===== src/rtl/uart_pkg.sv =====
// Shared types and constants for the UART receive path.
// Build option: define UART_RX_PARITY_EN to add the PARITY state (8E1 frames).
package uart_pkg;

  localparam int DEFAULT_WAIT = 868;
  localparam int DATA_W       = 8;

  typedef enum logic [2:0] {
    DISARMED = 3'd0,
    IDLE     = 3'd1,
    START    = 3'd2,
    DATA     = 3'd3,
    STOP     = 3'd4
`ifdef UART_RX_PARITY_EN
    ,
    PARITY   = 3'd5
`endif
  } rx_state_e;

  // Even parity: the parity bit that makes the total count of ones even.
  function automatic logic even_parity(input logic [DATA_W-1:0] d);
    return ^d;
  endfunction

endpackage


===== src/rtl/sync_fifo.sv =====
// Single-clock FIFO with a flop-based store; head entry is read straight from flops.
module sync_fifo #(
  parameter int WIDTH = 8,
  parameter int DEPTH = 16
) (
  input  logic                       clk,
  input  logic                       n_reset,
  input  logic                       push,
  input  logic                       pop,
  input  logic [WIDTH-1:0]           wr_data,
  output logic [WIDTH-1:0]           rd_data,
  output logic                       full,
  output logic                       empty,
  output logic [$clog2(DEPTH+1)-1:0] count
);

  localparam int AW = $clog2(DEPTH);
  localparam int CW = $clog2(DEPTH+1);

  logic [WIDTH-1:0] mem_q [DEPTH];
  logic [AW-1:0]    wr_ptr_q;
  logic [AW-1:0]    rd_ptr_q;
  logic [CW-1:0]    count_q;
  logic             do_push;
  logic             do_pop;

  // A pop frees a slot in the same cycle, so a push into a full FIFO is accepted then.
  assign do_pop  = pop && (count_q != '0);
  assign do_push = push && (!full || do_pop);

  always_ff @(posedge clk or negedge n_reset) begin
    if (!n_reset) begin
      wr_ptr_q <= '0;
      rd_ptr_q <= '0;
      count_q  <= '0;
      for (int i = 0; i < DEPTH; i++) mem_q[i] <= '0;
    end else begin
      if (do_push) begin
        mem_q[wr_ptr_q] <= wr_data;
        wr_ptr_q        <= wr_ptr_q + AW'(1);
      end
      if (do_pop) rd_ptr_q <= rd_ptr_q + AW'(1);
      case ({do_push, do_pop})
        2'b10:   count_q <= count_q + CW'(1);
        2'b01:   count_q <= count_q - CW'(1);
        default: count_q <= count_q;
      endcase
    end
  end

  assign rd_data = mem_q[rd_ptr_q];
  assign full    = (count_q == CW'(DEPTH));
  assign empty   = (count_q == '0);
  assign count   = count_q;

endmodule


===== src/rtl/uart_rx_fifo.sv =====
// UART receiver: centre-samples 8N1 frames and queues bytes behind a valid/ready port.
// Build option: define UART_RX_PARITY_EN for 8E1 frames with a live parity_err pulse.
// Handshake: a byte is popped on any rising clk edge where rx_valid && rx_ready;
// rx_data holds while rx_valid && !rx_ready.
module uart_rx_fifo
  import uart_pkg::*;
#(
  parameter int WAIT  = DEFAULT_WAIT,
  parameter int DEPTH = 16
) (
  input  logic              clk,
  input  logic              n_reset,
  input  logic              uart_rx,
  output logic [DATA_W-1:0] rx_data,
  output logic              rx_valid,
  input  logic              rx_ready,
  output logic              frame_err,
  output logic              overrun,
  output logic              parity_err,
  output rx_state_e         dbg_state
);

  localparam int CNT_W = $clog2(WAIT);
  localparam int FCW   = $clog2(DEPTH+1);
  localparam logic [CNT_W-1:0] HALF_M1 = CNT_W'(WAIT/2 - 1);
  localparam logic [CNT_W-1:0] FULL_M1 = CNT_W'(WAIT - 1);

  rx_state_e         state_q;
  logic [CNT_W-1:0]  cnt_q;
  logic [2:0]        bit_idx_q;
  logic [DATA_W-1:0] shift_q;
  logic              par_bad_q;
  logic              frame_err_q;
  logic              overrun_q;
  logic              bit_tick;
  logic              push;
  logic              pop_fire;
  logic              drop;
  logic              fifo_full;
  logic              fifo_empty;
  logic [FCW-1:0]    fifo_count;

  // The start bit is sampled half a period in; every later bit a full period after the last.
  assign bit_tick = (state_q == START) ? (cnt_q == HALF_M1) : (cnt_q == FULL_M1);
  assign push     = (state_q == STOP) && bit_tick && uart_rx && !par_bad_q;
  assign pop_fire = rx_ready && (fifo_count != '0);
  assign drop     = push && fifo_full && !pop_fire;

`ifdef UART_RX_PARITY_EN
  logic parity_err_q;
  assign parity_err = parity_err_q;
`else
  assign parity_err = 1'b0;
`endif

  always_ff @(posedge clk or negedge n_reset) begin
    if (!n_reset) begin
      state_q      <= DISARMED;
      cnt_q        <= '0;
      bit_idx_q    <= '0;
      shift_q      <= '0;
      par_bad_q    <= 1'b0;
      frame_err_q  <= 1'b0;
      overrun_q    <= 1'b0;
`ifdef UART_RX_PARITY_EN
      parity_err_q <= 1'b0;
`endif
    end else begin
      frame_err_q  <= 1'b0;
      overrun_q    <= drop;
`ifdef UART_RX_PARITY_EN
      parity_err_q <= 1'b0;
`endif
      case (state_q)
        DISARMED: if (uart_rx) state_q <= IDLE;
        IDLE: begin
          if (!uart_rx) begin
            state_q   <= START;
            cnt_q     <= '0;
            bit_idx_q <= '0;
            par_bad_q <= 1'b0;
          end
        end
        START: begin
          if (bit_tick) begin
            cnt_q   <= '0;
            state_q <= uart_rx ? IDLE : DATA;
          end else cnt_q <= cnt_q + CNT_W'(1);
        end
        DATA: begin
          if (bit_tick) begin
            cnt_q     <= '0;
            shift_q   <= {uart_rx, shift_q[DATA_W-1:1]};
            bit_idx_q <= bit_idx_q + 3'd1;
`ifdef UART_RX_PARITY_EN
            if (bit_idx_q == 3'd7) state_q <= PARITY;
`else
            if (bit_idx_q == 3'd7) state_q <= STOP;
`endif
          end else cnt_q <= cnt_q + CNT_W'(1);
        end
`ifdef UART_RX_PARITY_EN
        PARITY: begin
          if (bit_tick) begin
            cnt_q     <= '0;
            par_bad_q <= (uart_rx != even_parity(shift_q));
            state_q   <= STOP;
          end else cnt_q <= cnt_q + CNT_W'(1);
        end
`endif
        STOP: begin
          // Return to IDLE mid-stop so a start bit right after the stop bit is caught.
          if (bit_tick) begin
            cnt_q        <= '0;
            frame_err_q  <= !uart_rx;
`ifdef UART_RX_PARITY_EN
            parity_err_q <= par_bad_q;
`endif
            state_q      <= IDLE;
          end else cnt_q <= cnt_q + CNT_W'(1);
        end
        default: state_q <= DISARMED;
      endcase
    end
  end

  sync_fifo #(
    .WIDTH(DATA_W),
    .DEPTH(DEPTH)
  ) u_fifo (
    .clk    (clk),
    .n_reset(n_reset),
    .push   (push),
    .pop    (rx_ready),
    .wr_data(shift_q),
    .rd_data(rx_data),
    .full   (fifo_full),
    .empty  (fifo_empty),
    .count  (fifo_count)
  );

  assign rx_valid  = !fifo_empty;
  assign frame_err = frame_err_q;
  assign overrun   = overrun_q;
  assign dbg_state = state_q;

endmodule


===== config.mk =====
export PLATFORM = asap7
export DESIGN_NAME = uart_rx_fifo
export DESIGN_NICKNAME = d
export VERILOG_FILES = /design/src/rtl/uart_pkg.sv /design/src/rtl/sync_fifo.sv /design/src/rtl/uart_rx_fifo.sv
export SDC_FILE = /design/constraint.sdc
export NUM_CORES = 1
export LEC_CHECK = 0
export BUFFER_PORTS_ARGS = -buffer_cell BUFx2_ASAP7_75t_R
export CAP_MARGIN = 20
export CORE_AREA = 0.5 0.5 19.3 19.5
export CORNER = TC
export DETAILED_ROUTE_END_ITERATION = 6
export DIE_AREA = 0 0 19.8 20
export GPL_TIMING_DRIVEN = 0
export HOLD_SLACK_MARGIN = 5.0
export PLACE_DENSITY = 0.64
export SLEW_MARGIN = 20
export SYNTH_ARGS = -nofsm -noshare
export SYNTH_HDL_FRONTEND = slang
export SYNTH_SLANG_ARGS = --single-unit

===== constraint.sdc =====
# times in ps, capacitances in fF
create_clock -name clk -period 1111 [get_ports clk]
set_input_delay 111.1 -clock clk [delete_from_list [all_inputs] [get_ports clk]]
set_output_delay 111.1 -clock clk [all_outputs]
set_load 1 [all_outputs]

== Word level (Yosys, flattened, before mapping) ==
Cells that the tools add are included.

* Order comparisons: 3
* Bitwise operators: 2
* Reduce and logical (&&, ||, !) cells: 23
* Mux-type cells: 24
* $add $sub $neg: 6
* Eq/ne operators: 16

{| class="wikitable"
|+ Operator list
! operator !! count
|-
| $bwmux 128 || 1
|-
| $bmux 8 s4 || 1
|-
| $demux 8 s4 || 1
|-
| $mux 3 || 8
|-
| $mux 8 || 3
|-
| $mux 10 || 2
|-
| $pmux 10 s2 || 1
|-
| $pmux 3 s5 || 1
|-
| $ne 2x2->1 const B || 6
|-
| $add 10x1->10 const B || 1
|-
| $eq 10x10->1 const B || 1
|-
| $eq 10x9->1 const B || 1
|-
| $ge 5x5->1 const B || 2
|-
| $not 4->5 || 2
|-
| $pmux 5 s2 || 1
|-
| $add 4x1->4 const B || 2
|-
| $logic_and 1x1->1 || 7
|-
| $eq 3x2->1 const B || 2
|-
| $eq 3x3->1 const B || 2
|-
| $pmux 3 s2 || 1
|-
| $reduce_and 6->1 || 1
|-
| $reduce_bool 2->1 || 3
|-
| $add 5x1->5 const B || 1
|-
| $eq 5x5->1 const B || 1
|-
| other kinds (16) || 22
|}

* Logic and storage cells: 99
* Output and inout bits: 15
* Register bits after elaboration: 167

== Longest topological paths before layout ==
Gate-level depths: netlist (run 1).

* Word-level depth: 7
* Gate-level depth with buffers: 13
* Mapped depth without buffers: 11

== By module ==
A second synthesis (run 1) with hierarchy kept.

* Cells, all modules: 936
* Area total of the unflattened synthesis: 131.643 um2

{| class="wikitable"
|+ By module, submodules not included
! module !! area each (um2) !! cells an instance !! times used !! sequential area each (um2)
|-
| sync_fifo || 109.292 || 776 || 1 || 53.450
|-
| uart_rx_fifo || 22.351 || 160 || 1 || 9.856
|}

== Worst setup path before layout (run 1) ==
Ideal clock, no wire load.

* Path kind: register to register
* Start: reg cnt_q[3]
* End: reg u_fifo.count_q[3], in the netlist u_fifo.count[3]
* Setup slack: 669.3 ps
* Required time: 1092.1 ps
* Cell stages (with the launch flop): 13
* Period minus slack after synthesis: 441.7 ps
* Setup time: 18.9 ps
* Data arrival time: 422.8 ps
* Path buffers: 1
* Cells stage by stage: DFFASRHQNx1 > AND2x2 > OA211x2 > AO22x1 > BUFx2 > AO21x1 > INVx1 > FAx1 > INVx1 > FAx1 > OR4x1 > OA21x2 > XOR2x2

* Longest elaborated chain between the ends: 7
* Elaborated cells on any way between the ends: 10
* Classes of those cells: eq/ne (4); mux (2); reduce/logical (4)

{| class="wikitable"
|+ RTL lines
! element !! line !! text
|-
| start, declared || uart_rx_fifo.sv:29 || <nowiki>logic [CNT_W-1:0] cnt_q;</nowiki>
|-
| start signal, assigned || uart_rx_fifo.sv:88 || <nowiki>end else cnt_q <= cnt_q + CNT_W'(1);</nowiki>
|-
| start signal, assigned || uart_rx_fifo.sv:100 || <nowiki>end else cnt_q <= cnt_q + CNT_W'(1);</nowiki>
|-
| start signal, assigned || uart_rx_fifo.sv:120 || <nowiki>end else cnt_q <= cnt_q + CNT_W'(1);</nowiki>
|-
| $eq 10x10->1 or $eq 10x9->1 (tied branches) || uart_rx_fifo.sv:44 || <nowiki>assign bit_tick = (state_q == START) ? (cnt_q == HALF_M1) : (cnt_q == FULL_M1);</nowiki>
|-
| $mux 1 * || uart_rx_fifo.sv:44 ||
|-
| $logic_and 1x1->1 * (2 in series) || uart_rx_fifo.sv:45 || <nowiki>assign push = (state_q == STOP) && bit_tick && uart_rx && !par_bad_q;</nowiki>
|-
| $logic_and 1x1->1 * || sync_fifo.sv:29 || <nowiki>assign do_push = push && (!full || do_pop);</nowiki>
|-
| $eq 2x1->1 or $eq 2x2->1 (tied branches) || sync_fifo.sv:43 || <nowiki>case ({do_push, do_pop})</nowiki>
|-
| $pmux 5 s2 or $reduce_bool 2->1 (tied branches) || - ||
|-
| end signal, assigned || sync_fifo.sv:44 || <nowiki>2'b10: count_q <= count_q + CW'(1);</nowiki>
|-
| end signal, assigned || sync_fifo.sv:45 || <nowiki>2'b01: count_q <= count_q - CW'(1);</nowiki>
|-
| end signal, assigned || sync_fifo.sv:46 || <nowiki>default: count_q <= count_q;</nowiki>
|-
| end, declared || sync_fifo.sv:23 || <nowiki>logic [CW-1:0] count_q;</nowiki>
|}

Mark *: on every way between the ends. The rest lies on a longest branch, timed or not.
A chain may end at the register's enable or synchronous reset.

== Worst setup path after layout (run 1) ==
* Start: reg u_fifo.rd_ptr_q[0]
* End: out rx_data[4]

* Longest elaborated chain between the ends: 4

{| class="wikitable"
|+ RTL lines
! element !! line !! text
|-
| start, declared || sync_fifo.sv:22 || <nowiki>logic [AW-1:0] rd_ptr_q;</nowiki>
|-
| start signal, assigned || sync_fifo.sv:42 || <nowiki>if (do_pop) rd_ptr_q <= rd_ptr_q + AW'(1);</nowiki>
|-
| $not 4->5 (not written as such) || sync_fifo.sv:51 || <nowiki>assign rd_data = mem_q[rd_ptr_q];</nowiki>
|-
| $bmux 8 s4 || sync_fifo.sv:51 ||
|-
| $mux 8 (not written as such) (2 in series) || sync_fifo.sv:51 ||
|-
| end, declared || uart_rx_fifo.sv:14 || <nowiki>output logic [DATA_W-1:0] rx_data,</nowiki>
|}

Every way passes these cells. The select of a mux whose other input is x is not followed.

==> PnR_summary.wiki, run 1 <==
{| class="wikitable"
! Metric !! Value
|-
| Result of the run || complete, no violations
|-
| Number of remaining DRC errors || 0
|-
| Effective utilization at floorplan || 39.3%
|-
| DRT antenna net count || 0
|-
| Maximum buffer depth of the clock tree || 2
|-
| Kind of start point of the critical path || register
|-
| X dimension of the die || 19.8 microns
|-
| Post-route worst setup slack || 594 ps
|-
| Switching component of the power || 234 uW
|-
| Hold bufs inserted after CTS || 0
|-
| Yosys top cell area share || 45.4%
|-
| Routability cong. || 0.603
|-
| Number of clock buffers inserted by TritonCTS || 17
|-
| Total number of clock tree sinks || 167
|-
| Cell row count || 70
|-
| Post-Synthesis Cells || 960
|-
| M3 Routed Length || 1680 microns
|-
| Post-synth ARST share || 100%
|-
| Detailed-route wire length per cell || 2.54 microns
|-
| Post-Route Skew || 6.75 ps
|-
| Setup slack on the worst flop-to-flop path || 630 ps
|-
| Ant diodes || 0
|-
| Number of hold violations in the final report || 0
|-
| Total global routing overflow || 0
|-
| Most frequently used flop master after synthesis || DFFASRHQNx1_ASAP7_75t_R
|-
| Flip-flop and latch count after synthesis || 167
|-
| Number of primary I/O pins || 19
|-
| Wire length of the first global-routing pass || 5020 microns
|-
| Nets || 1171
|-
| Final Max Slew Viols || 0
|-
| Most numerous cell in the Yosys netlist || DFFASRHQNx1_ASAP7_75t_R
|-
| Number of vias per cell || 7.47
|-
| Endpoint of the worst register-to-register path || u_fifo.count[3]
|-
| Count of different cell masters after synthesis || 36
|-
| Setup Total Neg Slack || 0 ps
|-
| M4 WL || 294 microns
|-
| Worst vdd rail ir drop || 1.25 mV
|-
| Placement Setup Slack || 639 ps
|-
| Comb power frac || 44.3%
|-
| Proportion of power drawn by flip-flops and latches || 29.2%
|-
| Number of fillers in the final layout || 1799
|-
| Switching power as a share of total power || 39.2%
|-
| Number of instances resized during post-cts repair || 0
|-
| Top cells by instance count after synthesis || 167 x DFFASRHQNx1_ASAP7_75t_R, 145 x AND2x2_ASAP7_75t_R, 133 x AOI21x1_ASAP7_75t_R, 83 x INVx1_ASAP7_75t_R, 75 x NAND2x1_ASAP7_75t_R
|-
| Storage cell area || 63.3 sq um
|-
| Die span in y || 20 microns
|-
| Sequential cell area fraction in the yosys report || 45.4%
|-
| Number of cells traversed by the worst register-to-register path || 12
|-
| Internal power summed over all cells || 362 uW
|-
| Worst Setup Path Type || register to output port
|-
| Proportion of layout cells with a drive suffix above 1 || 32.1%
|-
| Clock root buffer || BUFx4_ASAP7_75t_R
|-
| Wire length on M2 || 1340 microns
|-
| Area occupied by multi-input gates || 67.0 sq um
|-
| Final period demand of the worst path || 517 ps
|-
| Biggest fanout along the worst timing path || 10
|-
| TritonCTS clock tree || built
|-
| Clock slew seen by the registers of the worst setup and hold paths || 19 ps
|-
| Post-synthesis cell type with the largest combined area || DFFASRHQNx1_ASAP7_75t_R
|-
| Power density relative to cell area || 3740 nW/um^2
|-
| Relative slew margins || 67.8%
|-
| Maximum Capacitance Violations || 0
|-
| Leading cell types by total area after synthesis || DFFASRHQNx1_ASAP7_75t_R 45%, AOI21x1_ASAP7_75t_R 11%, AND2x2_ASAP7_75t_R 9.1%, NAND2x1_ASAP7_75t_R 4.7%, OA211x2_ASAP7_75t_R 4.3%
|-
| Via count of the first global-routing pass || 8521
|-
| Area of the die || 396 sq um
|-
| Worst hold path type || input port to async pin
|-
| Slew at the pin with the worst max-slew slack || 103 ps
|-
| Overall fraction of global-route tracks in use || 10.5%
|-
| Setup repair after global routing missed its margin || no
|-
| Clock share of power || 26.4%
|-
| Startpoint of the worst-slack reg-to-reg timing path || cnt_q[3]
|-
| Leakage Power || 0.130 uW
|-
| Detailed-router iteration count before antenna repair || 4
|-
| Number of post-CTS setup repair buffers || 0
|-
| Final setup violation count || 0
|-
| Deepest level of the CTS H-tree || 4
|-
| Total number of vias || 9851
|-
| Number of port buffers || 17
|-
| Max Freq || 1.94 GHz
|-
| Layout-stage area growth over the synthesis result || 14.2%
|-
| Data required, critical path || 1000 ps
|-
| Count of routing violations after the opening detailed-route iteration || 197
|-
| Yosys synthesis warning count || 1
|-
| Floorplan core area || 354 sq um
|-
| Part of the cycle the worst path needs || 46.5%
|-
| Avg Synthesized Cell Area || 0.145 sq um
|-
| Latest clock arrival within the worst-skew pair || 89 ps
|-
| Largest net degree at the start of global routing || 50
|-
| Arr. time, crit path || 405 ps
|-
| Half-perimeter wire length after placement || 2430 microns
|-
| Crit end category || output port
|-
| Final routed wirelength across all metal layers || 3350 microns
|-
| Netlist area before placement || 139 sq um
|}
sequential cells by signal, indices dropped and copies added, names as in the netlist:
signal and count:
u_fifo.mem_q 128, u_fifo.count 5, u_fifo.rd_ptr_q 4, shift_q 8, overrun 1, dbg_state 3
bit_idx_q 3, frame_err 1, u_fifo.wr_ptr_q 4, cnt_q 10
metal layers:
metal,vias up,share of wire (%),global-route usage [%]
M3,582,50,21.1
M5,0,0.84,1.54
M2,5750,40,26.7
M7,-,0,0
M4,32,8.8,1.81
M1,3487,-,-
M6,0,0,0
cell usage in the layout, fill, tap and decap left out, drive strengths merged, types with 11 or more instances in the layout:
cell,netlist,layout
DFFASRHQN,167,167
TIEHI,1,167
AND2,145,145
AOI21,133,133
BUF,67,107
INV,85,94
NAND2,75,75
OA211,51,51
OR3,40,40
AO21,36,36
AND3,35,35
OA21,22,22
OAI21,15,15
AND5,14,14
OR5,13,13
XNOR2,13,13
OR2,11,11
per-stage QoR:
step | instance area [sq um] | std cells | util (%) | hold WS [ps] | power [uW]
floorplan | 147 | 1126 | - | 60.5 | 386
global placement | 152 | 1283 | 42.9 | 63.0 | 437
detailed placement | 153 | 1286 | 43.3 | 64.2 | 439
CTS | 159 | 1318 | 44.9 | 19.5 | 594
global route | 159 | 1318 | 44.9 | 14.6 | 612
finish | 159 | 1318 | 44.9 | 17.9 | 596
cell families (layout without fill, tap and decap cells):
kind of cell,count (synthesis),in the layout,share of synthesized area [%]
simple gates,353,353,24.3
other cells,2,168,0.0628
fa+ha+maj,2,2,0.293
buf+inv,152,204,6.39
flops,167,167,45.4
compound gates,269,269,21.8
xor+xnor,15,15,1.73
critical path: stages, from the launching register on:
cell and delay, ps:
DFFASRHQNx1_ASAP7_75t_R 54, BUFx2_ASAP7_75t_R 29, INVx1_ASAP7_75t_R 38, BUFx2_ASAP7_75t_R 51, OA211x2_ASAP7_75t_R 49, AO21x1_ASAP7_75t_R 30, AO21x1_ASAP7_75t_R 24, AO21x1_ASAP7_75t_R 21
BUFx2_ASAP7_75t_R 20
how the worst max path moves through the flow:
stage | startpoint | to | slack (ps) | cells past startpoint
floorplan | cnt_q[3] | u_fifo.count[3] | 669 | 12
global placement | cnt_q[3] | u_fifo.count[3] | 641 | 12
detailed placement | cnt_q[3] | u_fifo.count[3] | 639 | 12
CTS | u_fifo.rd_ptr_q[0] | rx_data[6] | 595 | 8
global route | u_fifo.rd_ptr_q[0] | rx_data[4] | 582 | 8
finish | u_fifo.rd_ptr_q[0] | rx_data[4] | 594 | 8
area by class of cell:
class / count / area share, %
sequential: 167 / 39.8
timing repair buffer: 20 / 1.65
tie: 168 / 4.62
buffer: 67 / 3.22
clock buffer: 20 / 2.45
multi-input combinational: 639 / 42.1
inverter: 85 / 2.37
tap: 140 / 2.57
clock inverter: 12 / 1.22
power by group through the flow:
stage	clock network, uW	logic (uW)	registers [uW]
global route	164	273	175
floorplan	0	209	177
global placement	0	258	179
finish	158	264	174
detailed placement	0	261	178
CTS	159	261	174
No activity file was read; power rests on OpenSTA's default activity.
==> run 2: changes to the inputs <==
--- a/config.mk
+++ b/config.mk
@@ -13,7 +13,7 @@
 export DIE_AREA = 0 0 19.8 20
 export GPL_TIMING_DRIVEN = 0
 export HOLD_SLACK_MARGIN = 5.0
-export PLACE_DENSITY = 0.64
+export PLACE_DENSITY = 0.66
 export SLEW_MARGIN = 20
 export SYNTH_ARGS = -nofsm -noshare
 export SYNTH_HDL_FRONTEND = slang
==> constraint.sdc (replaced) <==
# times in ps, capacitances in fF
create_clock -name clk -period 460 [get_ports clk]
set_input_delay 46 -clock clk [delete_from_list [all_inputs] [get_ports clk]]
set_output_delay 46 -clock clk [all_outputs]
set_load 1 [all_outputs]
==> PnR_summary.wiki, run 2 (synthesis results as in run 1) <==
{| class="wikitable"
! Metric !! Value
|-
| Data required, critical path || 414 ps (-586 ps)
|-
| Setup repair after global routing missed its margin || no
|-
| Stage delay of the slowest cell on the critical path || 54 ps (about the same)
|-
| Number of port buffers || 17 (unchanged)
|-
| Nets || 1181 (+0.85%)
|-
| Deepest level of the CTS H-tree || 4 (unchanged)
|-
| Setup Total Neg Slack || 0 ps (unchanged)
|-
| Effective utilization at floorplan || 39.3% (unchanged)
|-
| Count of routing violations after the opening detailed-route iteration || 250 (+27%)
|-
| Post-route non-filler standard cell count || 1328 (+0.76%)
|-
| Final cell area excluding filler cells || 159 sq um (about the same)
|-
| Worst hold path type || input port to async pin
|-
| Cell Chain, Critical Path || BUFx2, INVx1, BUFx2, OA211x2, OR3x1, AND3x1, AO21x1, BUFx2
|-
| Number of clock buffers inserted by TritonCTS || 17 (unchanged)
|-
| Number of vias per cell || 7.45 (-0.30%)
|-
| Half-perimeter wire length after placement || 2380 microns (-2.1%)
|-
| Final setup violation count || 0 (unchanged)
|-
| Die span in y || 20 microns (unchanged)
|-
| Start point of the critical path || u_fifo.rd_ptr_q[0]
|-
| Final Max Slew Viols || 0 (unchanged)
|-
| Ant diodes || 0 (unchanged)
|-
| Detailed-route wire length per cell || 2.51 microns (-1.2%)
|-
| Final core occ || 45.0% (about the same)
|-
| DRT antenna net count || 0 (unchanged)
|-
| Total number of vias || 9896 (+0.46%)
|-
| Worst Setup Path Type || register to output port
|-
| Proportion of layout cells with a drive suffix above 1 || 32.8% (+0.74 points)
|-
| Power density relative to cell area || 8990 nW/um^2 (+140%)
|-
| Final routed wirelength across all metal layers || 3330 microns (-0.42%)
|-
| Maximum Capacitance Violations || 0 (unchanged)
|-
| DP Area || 153 sq um (-0.29%)
|-
| TritonCTS clock tree || built
|-
| Highest-count cells in the layout ignoring fill and taps || 167 x DFFASRHQNx1_ASAP7_75t_R, 167 x TIEHIx1_ASAP7_75t_R, 145 x AND2x2_ASAP7_75t_R, 133 x AOI21x1_ASAP7_75t_R, 82 x INVx1_ASAP7_75t_R
|-
| Total global routing overflow || 0 (unchanged)
|-
| Number of remaining DRC errors || 0 (unchanged)
|-
| Number of flip-flops under the largest register name || 128 (unchanged)
|-
| Max Freq || 2.22 GHz
|-
| Detailed-router iteration count before antenna repair || 3 (-1)
|-
| Slowest cell on crit path || DFFASRHQNx1_ASAP7_75t_R
|-
| Number of hold violations in the final report || 0 (unchanged)
|-
| Wire length of the first global-routing pass || 4970 microns (-1.0%)
|-
| Number of primary I/O pins || 19 (unchanged)
|-
| Biggest fanout along the worst timing path || 10 (unchanged)
|-
| Latest clock arrival within the worst-skew pair || 88 ps (about the same)
|-
| Post-Route Skew || 6.29 ps (-0.459 ps)
|-
| Final period demand of the worst path || 450 ps
|-
| Total number of clock tree sinks || 167 (unchanged)
|-
| Result of the run || complete, no violations
|-
| Floorplan core area || 354 sq um (unchanged)
|-
| Relative slew margins || 61.9% (-6.0 points)
|-
| Slew at the pin with the worst max-slew slack || 122 ps (+19.1 ps)
|-
| Via count of the first global-routing pass || 8457 (-0.75%)
|-
| X dimension of the die || 19.8 microns (unchanged)
|-
| Overall fraction of global-route tracks in use || 10.3% (-0.12 points)
|-
| Worst path most repeated cell || BUFx2_ASAP7_75t_R
|-
| Register with the most flip-flops || u_fifo.mem_q
|-
| Area of the die || 396 sq um (unchanged)
|-
| Startpoint of the worst-slack reg-to-reg timing path || cnt_q[0]
|-
| Layout-stage area growth over the synthesis result || 14.3% (about the same)
|-
| Crit end category || output port
|-
| Clock slew seen by the registers of the worst setup and hold paths || 20 ps (about the same)
|-
| Maximum buffer depth of the clock tree || 2 (unchanged)
|-
| Arr. time, crit path || 404 ps (about the same)
|-
| Largest net degree at the start of global routing || 59 (+18%)
|-
| Worst vdd rail ir drop || 2.92 mV (+130%)
|-
| Kind of start point of the critical path || register
|-
| Routability cong. || 0.593 (-1.6%)
|-
| Leakage Power || 0.131 uW (+0.58%)
|-
| Clock root buffer || BUFx4_ASAP7_75t_R
|-
| Leading registers by flop count || u_fifo.mem_q x128, cnt_q x10, shift_q x8
|-
| Total placed cells including tap cells || 1285 (-0.078%)
|-
| Cell row count || 70 (unchanged)
|-
| Part of the cycle the worst path needs || 97.9%
|}
## run 2: cell count changes in the layout (fill, tap and decap cells not counted), sizes merged
cell / previous run / this run
BUF: 107 / 118
CKINVDC: 3 / 0
INV: 94 / 96
## run 2: cell type report
cell class / instances / area (sq um)
Clock inverter: 11 / 1.12
Tap cell: 140 / 4.08
Sequential cell: 167 / 63.3
Timing Repair Buffer: 30 / 3.48
Tie cell: 168 / 7.35
Clock buffer: 21 / 3.89
Buffer: 67 / 5.15
Inverter: 85 / 3.79
Multi-Input combinational cell: 639 / 67.1
Fill cell: 1739 / 195
## run 2: metal layers
| layer | wire length (microns) | vias up | track usage (%) |
|---|---|---|---|
| M7 | 0 | - | 0 |
| M6 | 0 | 0 | 0 |
| M5 | 43 | 0 | 1.62 |
| M4 | 384 | 38 | 2.74 |
| M3 | 1650 | 660 | 20.3 |
| M2 | 1250 | 5691 | 26.1 |
| M1 | - | 3507 | - |
## run 2: worst max-delay path, delay by kind of cell, from the launching register on
family,cells,cell delay [ps]
buf+inv,4,135
flops,1,54
simple gates,2,51
compound gates,2,71
## run 2: through the flow
step	power (uW)	setup slack [ps]	hold slack (ps)
final	1430	9.58	17.9
after global routing	1470	1.68	16.7
after CTS	1430	7.47	18.1
after detailed placement	1060	-11.0	56.4
after global placement	1060	-10.3	63.1
after floorplan	931	18.3	24.8
## run 2: final timing paths
kind | to | slack (ps) | depth (start not counted)
worst max register to register | u_fifo.count[3] | 19 | 13
worst min-delay path | u_fifo.mem_q[113] | 18 | 5
max in group asynchronous | u_fifo.mem_q[43] | 340 | 7
worst max-delay path | rx_data[1] | 10 | 8
worst min register to register | bit_idx_q[2] | 64 | 1
min in group clk | frame_err | 25 | 4
## run 2: timing repair
action	4_1_cts	5_1_grt
hold buffers	5	0
hold endpoints to repair	56	0
gates resized for setup	2	1
setup buffers	1	3
pin swaps	0	2
setup endpoints to repair	1	3
## run 2: where the power goes
part | switching [uW] | total, uW | internal (uW)
clock network | 180 | 367 | 187
registers | 24.6 | 420 | 396
logic | 351 | 644 | 293
total | 556 | 1430 | 875
